===== src/rtl/pong_frame_ctrl.sv =====
// Pong game controller: paddle and ball motion, collision resolution, scoring and
// the serve/play/point/over sequence, stepped once per frame_tick in vertical blanking.
module pong_frame_ctrl #(
  parameter int BALL_SPEED   = 2,
  parameter int PADDLE_SPEED = 4,
  parameter int WIN_SCORE    = 7,
  parameter int SERVE_FRAMES = 60
) (
  input  logic       clk,
  input  logic       reset,
  input  logic       frame_tick,
  input  logic       start,
  input  logic       p1_up,
  input  logic       p1_dn,
  input  logic       p2_up,
  input  logic       p2_dn,
  output logic [9:0] ball_x,
  output logic [9:0] ball_y,
  output logic [9:0] pad1_y,
  output logic [9:0] pad2_y,
  output logic [3:0] score1,
  output logic [3:0] score2,
  output logic [2:0] state,
  output logic       busy,
  output logic       game_over
);
  localparam int STAGES = 2;
  localparam logic [9:0]         BALL_X0  = 10'd316;
  localparam logic [9:0]         BALL_Y0  = 10'd236;
  localparam logic [9:0]         PAD_Y0   = 10'd208;
  localparam logic [9:0]         PAD_MAX  = 10'd416;
  localparam logic [9:0]         PSTEP    = 10'(PADDLE_SPEED);
  localparam logic signed [10:0] BSTEP    = 11'(BALL_SPEED);
  localparam logic [15:0]        SERVE_LD = 16'(SERVE_FRAMES);
  localparam logic [3:0]         WIN      = 4'(WIN_SCORE);

  typedef enum logic [2:0] {
    IDLE  = 3'd0,
    SERVE = 3'd1,
    PLAY  = 3'd2,
    POINT = 3'd3,
    OVER  = 3'd4
  } st_t;

  st_t                st, st_nxt;
  logic [STAGES:0]    vld_pipe, vld_nxt;
  logic               go;
  logic               dx, dy;        // 1 = moving toward larger x / y
  logic [15:0]        serve_cnt;
  logic signed [10:0] nx, ny;        // provisional position, signed so underflow shows
  logic               p1_scored;
  logic [9:0]         cx, cy;
  logic               cdx, cdy, hit1, hit2, goal1, goal2, win;
  logic [3:0]         new_score;

  function automatic logic [9:0] pad_step(input logic [9:0] y, input logic up,
                                          input logic dn);
    logic [10:0] sum;
    sum      = {1'b0, y} + {1'b0, PSTEP};
    pad_step = y;
    if (up && !dn)      pad_step = (y < PSTEP) ? 10'd0 : y - PSTEP;
    else if (dn && !up) pad_step = (sum > {1'b0, PAD_MAX}) ? PAD_MAX : sum[9:0];
  endfunction

  function automatic logic overlap(input logic [9:0] by, input logic [9:0] py);
    overlap = (({1'b0, by} + 11'd8) > {1'b0, py}) && ({1'b0, by} < ({1'b0, py} + 11'd64));
  endfunction

  // U3: walls first, then paddles against the wall-clamped y, then goals
  always_comb begin
    cy  = ny[9:0];
    cdy = dy;
    if (ny <= 11'sd0) begin
      cy  = 10'd0;
      cdy = 1'b1;
    end else if (ny >= 11'sd472) begin
      cy  = 10'd472;
      cdy = 1'b0;
    end
    hit1 = !dx && (nx <= 11'sd24) && overlap(cy, pad1_y);
    hit2 = dx && (nx >= 11'sd608) && overlap(cy, pad2_y);
    cx   = nx[9:0];
    cdx  = dx;
    if (hit1) begin
      cx  = 10'd24;
      cdx = 1'b1;
    end else if (hit2) begin
      cx  = 10'd608;
      cdx = 1'b0;
    end
    goal2 = !hit1 && !hit2 && (nx <= 11'sd0);
    goal1 = !hit1 && !hit2 && (nx >= 11'sd632);
  end

  always_comb begin
    new_score = (p1_scored ? score1 : score2) + 4'd1;
    win       = (new_score == WIN);
    st_nxt    = st;
    go        = 1'b0;
    case (st)
      IDLE, OVER: if (start) st_nxt = SERVE;
      SERVE: begin
        go = frame_tick && !busy;
        if (vld_pipe[0] && (serve_cnt == 16'd0)) st_nxt = PLAY;
      end
      PLAY: begin
        go = frame_tick && !busy;
        if (vld_pipe[STAGES] && (goal1 || goal2)) st_nxt = POINT;
      end
      POINT:   st_nxt = win ? OVER : SERVE;
      default: st_nxt = IDLE;
    endcase
    // serve ticks stop after the paddle stage; play ticks run all three
    vld_nxt = {vld_pipe[STAGES-1:1], vld_pipe[0] && (st == PLAY), go};
  end

  always_ff @(posedge clk) begin
    if (reset) st <= IDLE;
    else       st <= st_nxt;
  end

  assign state = st;

  always_ff @(posedge clk) begin
    if (reset) begin
      vld_pipe  <= '0;
      busy      <= 1'b0;
      game_over <= 1'b0;
      ball_x    <= BALL_X0;
      ball_y    <= BALL_Y0;
      pad1_y    <= PAD_Y0;
      pad2_y    <= PAD_Y0;
      score1    <= 4'd0;
      score2    <= 4'd0;
      dx        <= 1'b1;
      dy        <= 1'b1;
      serve_cnt <= 16'd0;
      nx        <= 11'sd0;
      ny        <= 11'sd0;
      p1_scored <= 1'b0;
    end else begin
      vld_pipe  <= vld_nxt;
      busy      <= |vld_nxt;
      game_over <= (st_nxt == OVER);
      if (vld_pipe[0]) begin
        pad1_y <= pad_step(pad1_y, p1_up, p1_dn);
        pad2_y <= pad_step(pad2_y, p2_up, p2_dn);
        if ((st == SERVE) && (serve_cnt != 16'd0)) serve_cnt <= serve_cnt - 16'd1;
      end
      if (vld_pipe[1]) begin
        nx <= dx ? $signed({1'b0, ball_x}) + BSTEP : $signed({1'b0, ball_x}) - BSTEP;
        ny <= dy ? $signed({1'b0, ball_y}) + BSTEP : $signed({1'b0, ball_y}) - BSTEP;
      end
      if (vld_pipe[STAGES]) begin
        if (goal1 || goal2) begin
          p1_scored <= goal1;
        end else begin
          ball_x <= cx;
          ball_y <= cy;
          dx     <= cdx;
          dy     <= cdy;
        end
      end
      if (((st == IDLE) || (st == OVER)) && start) begin
        score1    <= 4'd0;
        score2    <= 4'd0;
        ball_x    <= BALL_X0;
        ball_y    <= BALL_Y0;
        serve_cnt <= SERVE_LD;
      end
      if (st == POINT) begin
        if (p1_scored) score1 <= new_score;
        else           score2 <= new_score;
        // a winning point leaves the ball where it went out
        if (!win) begin
          ball_x    <= BALL_X0;
          ball_y    <= BALL_Y0;
          serve_cnt <= SERVE_LD;
          dx        <= p1_scored;
        end
      end
    end
  end
endmodule


===== config.mk =====
export PLATFORM = ihp-sg13g2
export DESIGN_NAME = pong_frame_ctrl
export DESIGN_NICKNAME = d
export VERILOG_FILES = /design/src/rtl/pong_frame_ctrl.sv
export SDC_FILE = /design/constraint.sdc
export NUM_CORES = 1
export LEC_CHECK = 0
export ABC_CLOCK_PERIOD_IN_PS = 1750
export BUFFER_PORTS_ARGS = -buffer_cell sg13g2_buf_2
export CORE_ASPECT_RATIO = 1.2
export CORE_MARGIN = 20
export CORE_UTILIZATION = 30
export DETAILED_ROUTE_END_ITERATION = 12
export SKIP_LAST_GASP = 1
export SLEW_MARGIN = 20
export SYNTH_ARGS = -nofsm -noshare
export SYNTH_HDL_FRONTEND = slang
export SYNTH_SLANG_ARGS = --single-unit

===== constraint.sdc =====
create_clock -name clk -period 1.75 [get_ports clk]
set_clock_uncertainty 0.2 [all_clocks]
set_input_delay 0.35 -clock clk [delete_from_list [all_inputs] [get_ports clk]]
set_output_delay 0.35 -clock clk [all_outputs]
set_load 0.02 [all_outputs]

==> results of run 1 <==
==> layout make-up <==
cell class	instances	area [um2]	share of cell area (%)
Timing Repair Buffer	297	2640	16.9
Clock buffer	28	829	5.31
Clock inverter	4	21.8	0.139
Tie cell	96	697	4.46
Inverter	34	185	1.19
Multi-Input combinational cell	670	6720	43.0
Sequential cell	92	4530	29.0
==> routing by layer <==
layer   GRT usage (%)  wire length, um
Metal2           18.1            15900
Metal3           8.99            10900
Metal4          0.202             1780
Metal5              0               23
==> placed cells by master, fill, tap and decap left out, types with 11 or more instances in the layout <==
cell type,instances
buf_2,86
a21o_1,14
or2_1,16
buf_8,16
nor3_1,24
mux2_1,20
inv_1,38
a221oi_1,13
and2_1,33
dfrbpq_1,82
nand3b_1,11
nor2_1,80
o21ai_1,73
buf_16,17
nand2_1,75
tiehi,92
nand2b_1,19
nor2b_1,27
buf_1,200
nand4_1,13
a22oi_1,18
a21oi_1,92
xnor2_1,23
nand3_1,35
==> metrics by stage <==
| stage | hold slack (ps) | worst slack (ps) | TNS (ps) |
|---|---|---|---|
| floorplan | 48.6 | -111 | -1490 |
| global placement | 58.6 | -340 | -6980 |
| detailed placement | 68.2 | -366 | -7380 |
| CTS | 34.7 | -288 | -5850 |
| global route | 36.2 | -502 | -10060 |
| finish | 46.7 | -389 | -6880 |
==> flip-flops by register name (all words and copies together) (netlist names) <==
register,count
state,3
ball_y,10
pad2_y,8
serve_cnt,16
p1_scored,1
pad1_y,8
score2,4
nx,11
dx,1
ball_x,10
dy,1
busy,1
score1,4
vld_pipe,3
ny,11
==> critical path, cell delays in order (launching register included) <==
cell and delay (ps):
dfrbpq_2 220, buf_1 90, and4_1 190, nor3_2 60
buf_1 70, or2_1 100, a221oi_1 150, a221oi_1 110
a21o_1 160, a221oi_1 190, buf_8 140, buf_1 90
buf_8 80, or2_1 70, nand3b_1 90
==> timing repair <==
item	4_1_cts	5_1_grt
endpoints found under the setup margin	25	41
endpoints found under the hold margin	0	0
pin swaps	35	19
setup buffers	18	4
gates resized for setup	30	28
hold buffers	0	0
==> cell families after synthesis <==
logic type      count (synthesis)
flops                          92
buf+inv                       121
mux                            20
xor+xnor                       33
compound gates                219
other cells                     2
simple gates                  398
==> worst paths after layout <==
| check | end | start | slack (ps) | depth (start not counted) |
|---|---|---|---|---|
| hold reg to reg | serve_cnt[15] | serve_cnt[15] | 80 | 2 |
| setup reg to reg | dy | ny[7] | -390 | 14 |
| hold / removal | vld_pipe[2] | reset | 50 | 2 |
| setup / recovery | dy | ny[7] | -390 | 14 |
==> power groups by stage <==
| stage | Sequential [mW] | Combinational, mW | Clock (mW) |
|---|---|---|---|
| floorplan | 2.85 | 0.132 | 0 |
| global placement | 2.84 | 0.200 | 0 |
| detailed placement | 2.84 | 0.201 | 0 |
| CTS | 2.82 | 0.202 | 2.16 |
| global route | 2.82 | 0.233 | 2.26 |
| finish | 2.82 | 0.208 | 2.12 |
==> impl_metrics.prom, run 1 <==
# TYPE chip_impl_metric gauge
chip_impl_metric{name="drv_slew",unit=""} 0
chip_impl_metric{name="max_slew.worst_pin.slew",unit="ps"} 343
chip_impl_metric{name="dp_hpwl",unit="um"} 23100
chip_impl_metric{name="drt_drc_violations_left",unit=""} 0
chip_impl_metric{name="drtIter0Drc",unit=""} 484
chip_impl_metric{name="fraction_of_power_consumed_by_combinational_cells",unit="%"} 4.0
chip_impl_metric{name="synth-simple-area-share",unit="%"} 29.5
chip_impl_metric{name="post-route-util",unit="%"} 39.6
chip_impl_metric{name="number_of_instances_in_the_synthesized_netlist",unit=""} 885
chip_impl_metric{name="synth_xor_xnor_area_share",unit="%"} 3.96
chip_impl_metric{name="synth_top_cell_area_share",unit="%"} 37.2
chip_impl_metric{name="highest_clock_rate",unit="MHz"} 468
chip_impl_metric{name="dieArea",unit="um2"} 58100
chip_impl_metric{name="synth_compound_area_share",unit="%"} 17.7
chip_impl_info{name="worst_setup_path_end_kind",value="flip-flop"} 1
chip_impl_metric{name="highest_fanout_seen_on_the_critical_path",unit=""} 7
chip_impl_metric{name="num_tap_cells",unit=""} 0
chip_impl_metric{name="ys_ff_latch",unit=""} 92
chip_impl_metric{name="layout_cell_share_with_drive_strength_beyond_1",unit="%"} 14.2
chip_impl_metric{name="firstDrtPassIters",unit=""} 4
chip_impl_info{name="clockRootBuffer",value="buf_8"} 1
chip_impl_metric{name="worst-endpoint-required",unit="ps"} 1720
chip_impl_metric{name="chipWidth",unit="um"} 223
chip_impl_info{name="status",value="complete, but fails checks"} 1
chip_impl_metric{name="worst_slack",unit="ps"} -389
chip_impl_metric{name="globalRouteOverflowTotal",unit=""} 0
chip_impl_metric{name="postRouteAntennaNets",unit=""} 0
chip_impl_metric{name="final_net_count",unit=""} 1216
chip_impl_info{name="synth_commonest_cells",value="a21oi_1, dfrbpq_1, nor2_1"} 1
chip_impl_metric{name="cellInternalPower",unit="mW"} 4.33
chip_impl_metric{name="vdd_drop_max",unit="uV"} 17400
chip_impl_metric{name="placed_cell_area",unit="um2"} 14300
chip_impl_metric{name="setup_violating_endpoint_count_in_the_final_report",unit=""} 24
chip_impl_metric{name="count_of_h_tree_levels_built_during_cts",unit=""} 4
chip_impl_info{name="rsz0062_at_grt",value="true"} 1
chip_impl_metric{name="sequentialPowerShare",unit="%"} 54.8
chip_impl_info{name="synthTopCellsByArea",value="dfrbpq_1, a21oi_1, o21ai_1"} 1
chip_impl_metric{name="power.net_switching",unit="uW"} 818
chip_impl_info{name="element_type_at_the_critical_path_start",value="flip-flop"} 1
chip_impl_metric{name="fillCellCount",unit=""} 2590
chip_impl_metric{name="drt-vias-per-instance",unit=""} 5.83
chip_impl_metric{name="total_cts_buffers",unit=""} 17
chip_impl_metric{name="place.gp.congestion",unit=""} 0.518
chip_impl_metric{name="fin_cells",unit=""} 1221
chip_impl_metric{name="clkSinkCount",unit=""} 92
chip_impl_info{name="clock_tree_from_tritoncts",value="done"} 1
chip_impl_metric{name="layout_worst_path_cycle_share",unit="%"} 122
chip_impl_metric{name="clkLatencyLatePin",unit="ps"} 300
chip_impl_metric{name="wire_length_of_the_first_global_routing_pass",unit="um"} 44900
chip_impl_metric{name="placed_instances",unit=""} 1173
chip_impl_metric{name="routedWlPerCell",unit="um"} 23.4
chip_impl_info{name="synth_comb_area_leader",value="simple AND/OR/NAND/NOR gates"} 1
chip_impl_metric{name="std_cell_rows",unit=""} 57
chip_impl_metric{name="clk_pin_slew_worst_paths",unit="ps"} 30
chip_impl_metric{name="synth_area",unit="um2"} 12100
chip_impl_info{name="yosys_most_used_dff",value="dfrbpq_1"} 1
chip_impl_info{name="netlist.top_cell.by_area",value="dfrbpq_1"} 1
chip_impl_metric{name="layout-area-overhead-vs-synth",unit="%"} 29.1
chip_impl_metric{name="via_count",unit=""} 7118
chip_impl_metric{name="synth-warning-count",unit=""} 1
chip_impl_metric{name="postRouteWirelength",unit="um"} 28600
chip_impl_info{name="hp-class",value="input port to flip-flop"} 1
chip_impl_metric{name="sw_frac_of_total",unit="%"} 15.9
chip_impl_metric{name="timing.final.crit_period",unit="ps"} 2140
chip_impl_metric{name="max_slew_margin",unit="%"} 86.3
chip_impl_metric{name="diodes",unit=""} 0
chip_impl_metric{name="drv_cap",unit=""} 0
chip_impl_info{name="synth_most_common_cell",value="a21oi_1"} 1
chip_impl_metric{name="clk_path_buf_depth",unit=""} 2
chip_impl_metric{name="die_height",unit="um"} 260
chip_impl_metric{name="crit_arrival",unit="ps"} 2110
chip_impl_metric{name="hold_viol_final",unit=""} 0
chip_impl_metric{name="leakage",unit="nW"} 1550
chip_impl_metric{name="syn-mean-instance-area",unit="um2"} 13.7
chip_impl_metric{name="share_clk_of_total_power",unit="%"} 41.2
chip_impl_metric{name="synthMuxAreaShare",unit="%"} 3.00
chip_impl_metric{name="yosys.cell_types.count",unit=""} 35
chip_impl_metric{name="pins_over_their_fanout_limit",unit=""} 1
chip_impl_metric{name="final_area",unit="um2"} 15600
chip_impl_info{name="violations",value="max-fanout violations, negative setup slack"} 1
chip_impl_info{name="crit_type",value="flip-flop to flip-flop"} 1
chip_impl_metric{name="core-area",unit="um2"} 39400
chip_impl_metric{name="largest_net_degree_at_the_start_of_global_routing",unit=""} 17
chip_impl_metric{name="finalPower",unit="mW"} 5.15
chip_impl_metric{name="pin_count",unit=""} 61
chip_impl_metric{name="pwr_density_cell",unit="nW/um2"} 330
chip_impl_metric{name="synth_sequential_area_ratio",unit="%"} 37.2
chip_impl_metric{name="numPortBuffers",unit=""} 56
chip_impl_metric{name="number_of_global_route_vias_before_repair",unit=""} 6859
chip_impl_metric{name="track_usage",unit="%"} 6.55
chip_impl_metric{name="number_of_antenna_violations_at_the_first_check_in_global_routing",unit=""} 0
chip_impl_metric{name="initial_utilization",unit="%"} 30.7
Power figures use the tool's default switching activity.
==> run 2: changes to the inputs <==
--- a/config.mk
+++ b/config.mk
@@ -9,8 +9,10 @@
 export BUFFER_PORTS_ARGS = -buffer_cell sg13g2_buf_2
 export CORE_ASPECT_RATIO = 1.2
 export CORE_MARGIN = 20
-export CORE_UTILIZATION = 30
+export CORE_UTILIZATION = 55
 export DETAILED_ROUTE_END_ITERATION = 12
+export PLACE_DENSITY = 0.78
+export RECOVER_POWER = 50
 export SKIP_LAST_GASP = 1
 export SLEW_MARGIN = 20
 export SYNTH_ARGS = -nofsm -noshare
==> impl_metrics.prom, run 2 (synthesis results as in run 1) <==
# TYPE chip_impl_metric gauge
chip_impl_info{name="status",value="complete, but fails checks"} 1
chip_impl_info{name="violations",value="max-fanout violations, negative setup slack"} 1
chip_impl_metric{name="highest_fanout_seen_on_the_critical_path",unit=""} 8
chip_impl_info{name="top_register",value="serve_cnt"} 1
chip_impl_info{name="biggest_regs",value="serve_cnt: 16 flops, nx: 11 flops, ny: 11 flops"} 1
chip_impl_metric{name="fraction_of_power_consumed_by_combinational_cells",unit="%"} 3.8
chip_impl_info{name="slowest_stage",value="dfrbpq_2"} 1
chip_impl_metric{name="postRouteWirelength",unit="um"} 26500
chip_impl_metric{name="final_area",unit="um2"} 15200
chip_impl_metric{name="placed_instances",unit=""} 1147
chip_impl_info{name="most_frequent_cells_in_the_layout",value="buf_1, a21oi_1, tiehi"} 1
chip_impl_metric{name="setup_violating_endpoint_count_in_the_final_report",unit=""} 24
chip_impl_metric{name="pin_count",unit=""} 61
chip_impl_info{name="worst_setup_path_end_kind",value="flip-flop"} 1
chip_impl_metric{name="pins_over_their_fanout_limit",unit=""} 1
chip_impl_metric{name="fin_cells",unit=""} 1195
chip_impl_metric{name="drv_cap",unit=""} 0
chip_impl_metric{name="std_cell_rows",unit=""} 42
chip_impl_metric{name="flip_flop_count_of_the_largest_register_after_layout",unit=""} 16
chip_impl_info{name="path_delay_family",value="compound AO/OA/AOI/OAI gates"} 1
chip_impl_metric{name="dieArea",unit="um2"} 35500
chip_impl_metric{name="initial_utilization",unit="%"} 56.5
chip_impl_info{name="crit_path_frequent_cell",value="a221oi_1"} 1
chip_impl_metric{name="vdd_drop_max",unit="uV"} 5560
chip_impl_metric{name="firstDrtPassIters",unit=""} 5
chip_impl_metric{name="worst_slack",unit="ps"} -351
chip_impl_info{name="clock_tree_from_tritoncts",value="done"} 1
chip_impl_metric{name="drv_slew",unit=""} 0
chip_impl_metric{name="pwr_density_cell",unit="nW/um2"} 339
chip_impl_metric{name="layout_worst_path_cycle_share",unit="%"} 120
chip_impl_metric{name="hold_slack",unit="ps"} 72.4
chip_impl_metric{name="highest_clock_rate",unit="MHz"} 476
chip_impl_metric{name="clk_pin_slew_worst_paths",unit="ps"} 30
chip_impl_metric{name="drt-vias-per-instance",unit=""} 5.96
chip_impl_metric{name="globalRouteOverflowTotal",unit=""} 0
chip_impl_metric{name="dp_slack",unit="ps"} -407
chip_impl_metric{name="wire_length_of_the_first_global_routing_pass",unit="um"} 41900
chip_impl_metric{name="sw_frac_of_total",unit="%"} 16.1
chip_impl_metric{name="timing.final.crit_period",unit="ps"} 2100
chip_impl_info{name="crit_type",value="flip-flop to flip-flop"} 1
chip_impl_metric{name="clkLatencyLatePin",unit="ps"} 300
chip_impl_metric{name="hold_viol_final",unit=""} 0
chip_impl_metric{name="share_clk_of_total_power",unit="%"} 41.4
chip_impl_metric{name="number_of_global_route_vias_before_repair",unit=""} 6736
chip_impl_metric{name="fin_setup_tns",unit="ps"} -6910
chip_impl_info{name="clockRootBuffer",value="buf_8"} 1
chip_impl_metric{name="chipWidth",unit="um"} 175
chip_impl_metric{name="worst-endpoint-required",unit="ps"} 1730
chip_impl_metric{name="diodes",unit=""} 0
chip_impl_metric{name="via_count",unit=""} 7121
chip_impl_metric{name="numPortBuffers",unit=""} 56
chip_impl_metric{name="layout-area-overhead-vs-synth",unit="%"} 25.4
chip_impl_metric{name="largest_net_degree_at_the_start_of_global_routing",unit=""} 17
chip_impl_metric{name="clkSinkCount",unit=""} 92
chip_impl_metric{name="placed_cell_area",unit="um2"} 14100
chip_impl_metric{name="cellInternalPower",unit="mW"} 4.32
chip_impl_metric{name="final_net_count",unit=""} 1190
chip_impl_metric{name="sequentialPowerShare",unit="%"} 54.8
chip_impl_metric{name="clk_path_buf_depth",unit=""} 2
chip_impl_metric{name="drt_drc_violations_left",unit=""} 0
chip_impl_metric{name="postRouteAntennaNets",unit=""} 0
chip_impl_metric{name="leakage",unit="nW"} 468
chip_impl_metric{name="power.net_switching",unit="uW"} 829
chip_impl_metric{name="max_slew.worst_pin.slew",unit="ps"} 335
chip_impl_metric{name="count_of_h_tree_levels_built_during_cts",unit=""} 4
chip_impl_metric{name="die_height",unit="um"} 202
chip_impl_metric{name="post_cts_hold_buffer_count",unit=""} 0
chip_impl_info{name="element_type_at_the_critical_path_start",value="flip-flop"} 1
chip_impl_metric{name="total_cts_buffers",unit=""} 17
chip_impl_info{name="critical_path.cell_chain",value="buf_2 -> and3_2 -> a21oi_2 -> and3_2 -> a221oi_1 -> a221oi_1 -> a21o_1 -> a221oi_1 -> buf_8 -> buf_2 -> buf_1 -> nand2_2 -> nand3_1"} 1
chip_impl_metric{name="crit_arrival",unit="ps"} 2080
chip_impl_metric{name="place.gp.congestion",unit=""} 0.508
chip_impl_metric{name="critical-path-max-stage-delay",unit="ps"} 210
chip_impl_info{name="mostFrequentLayoutCell",value="buf_1"} 1
chip_impl_metric{name="number_of_antenna_violations_at_the_first_check_in_global_routing",unit=""} 0
chip_impl_metric{name="drtIter0Drc",unit=""} 508
chip_impl_metric{name="track_usage",unit="%"} 9.97
chip_impl_metric{name="num_tap_cells",unit=""} 0
chip_impl_metric{name="routedWlPerCell",unit="um"} 22.2
chip_impl_metric{name="max_slew_margin",unit="%"} 86.6
chip_impl_info{name="rsz0062_at_grt",value="true"} 1
chip_impl_metric{name="path_buf_inv",unit=""} 4
chip_impl_metric{name="core-area",unit="um2"} 21400
chip_impl_metric{name="dp_hpwl",unit="um"} 20700
chip_impl_metric{name="layout_cell_share_with_drive_strength_beyond_1",unit="%"} 10.8
chip_impl_info{name="hp-class",value="input port to flip-flop"} 1
==> run 2: stage by stage <==
stage	util, %	total power [mW]
after global placement	65.8	3.03
after CTS	70.7	5.18
after global routing	70.9	5.28
after detailed placement	65.8	3.03
final	70.9	5.15
after floorplan	-	2.98
==> run 2: what timing repair did <==
| action | 4_1_cts | 5_1_grt |
|---|---|---|
| gates resized for setup | 25 | 23 |
| setup buffers | 13 | 4 |
| pin swaps | 21 | 15 |
| endpoints found under the setup margin | 24 | 45 |
==> run 2: final timing paths <==
check,to,from,cells past startpoint,slack [ps]
setup reg to reg,ball_x[5],ny[7],13,-350
hold / removal,vld_pipe[2],reset,2,70
setup / recovery,ball_x[5],ny[7],13,-350
hold reg to reg,serve_cnt[15],serve_cnt[15],2,80
==> run 2: metal layers <==
metal   GRT usage, %  wire length [um]  share of wire (%)  up-vias
Metal3          14.0             10200                 39      314
Metal2          27.2             14300                 54     3186
Metal5             0                31               0.12        -
Metal1             -                 -                  -     3613
Metal4         0.201              1910                7.2        8
==> run 2: layout make-up <==
| type | instances | area [um2] |
|---|---|---|
| inverter | 34 | 185 |
| tie | 96 | 697 |
| timing repair buffer | 271 | 2270 |
| clock buffer | 28 | 829 |
| multi-input combinational | 670 | 6660 |
| clock inverter | 4 | 21.8 |
| sequential | 92 | 4520 |
| fill | 1114 | 6240 |
==> run 2: power by group through the flow <==
stage               Combinational [mW]  Clock (mW)  Sequential [mW]
detailed placement               0.186           0             2.85
global placement                 0.183           0             2.85
global route                     0.218        2.25             2.82
floorplan                        0.132           0             2.85
CTS                              0.188        2.17             2.82
finish                           0.194        2.13             2.82
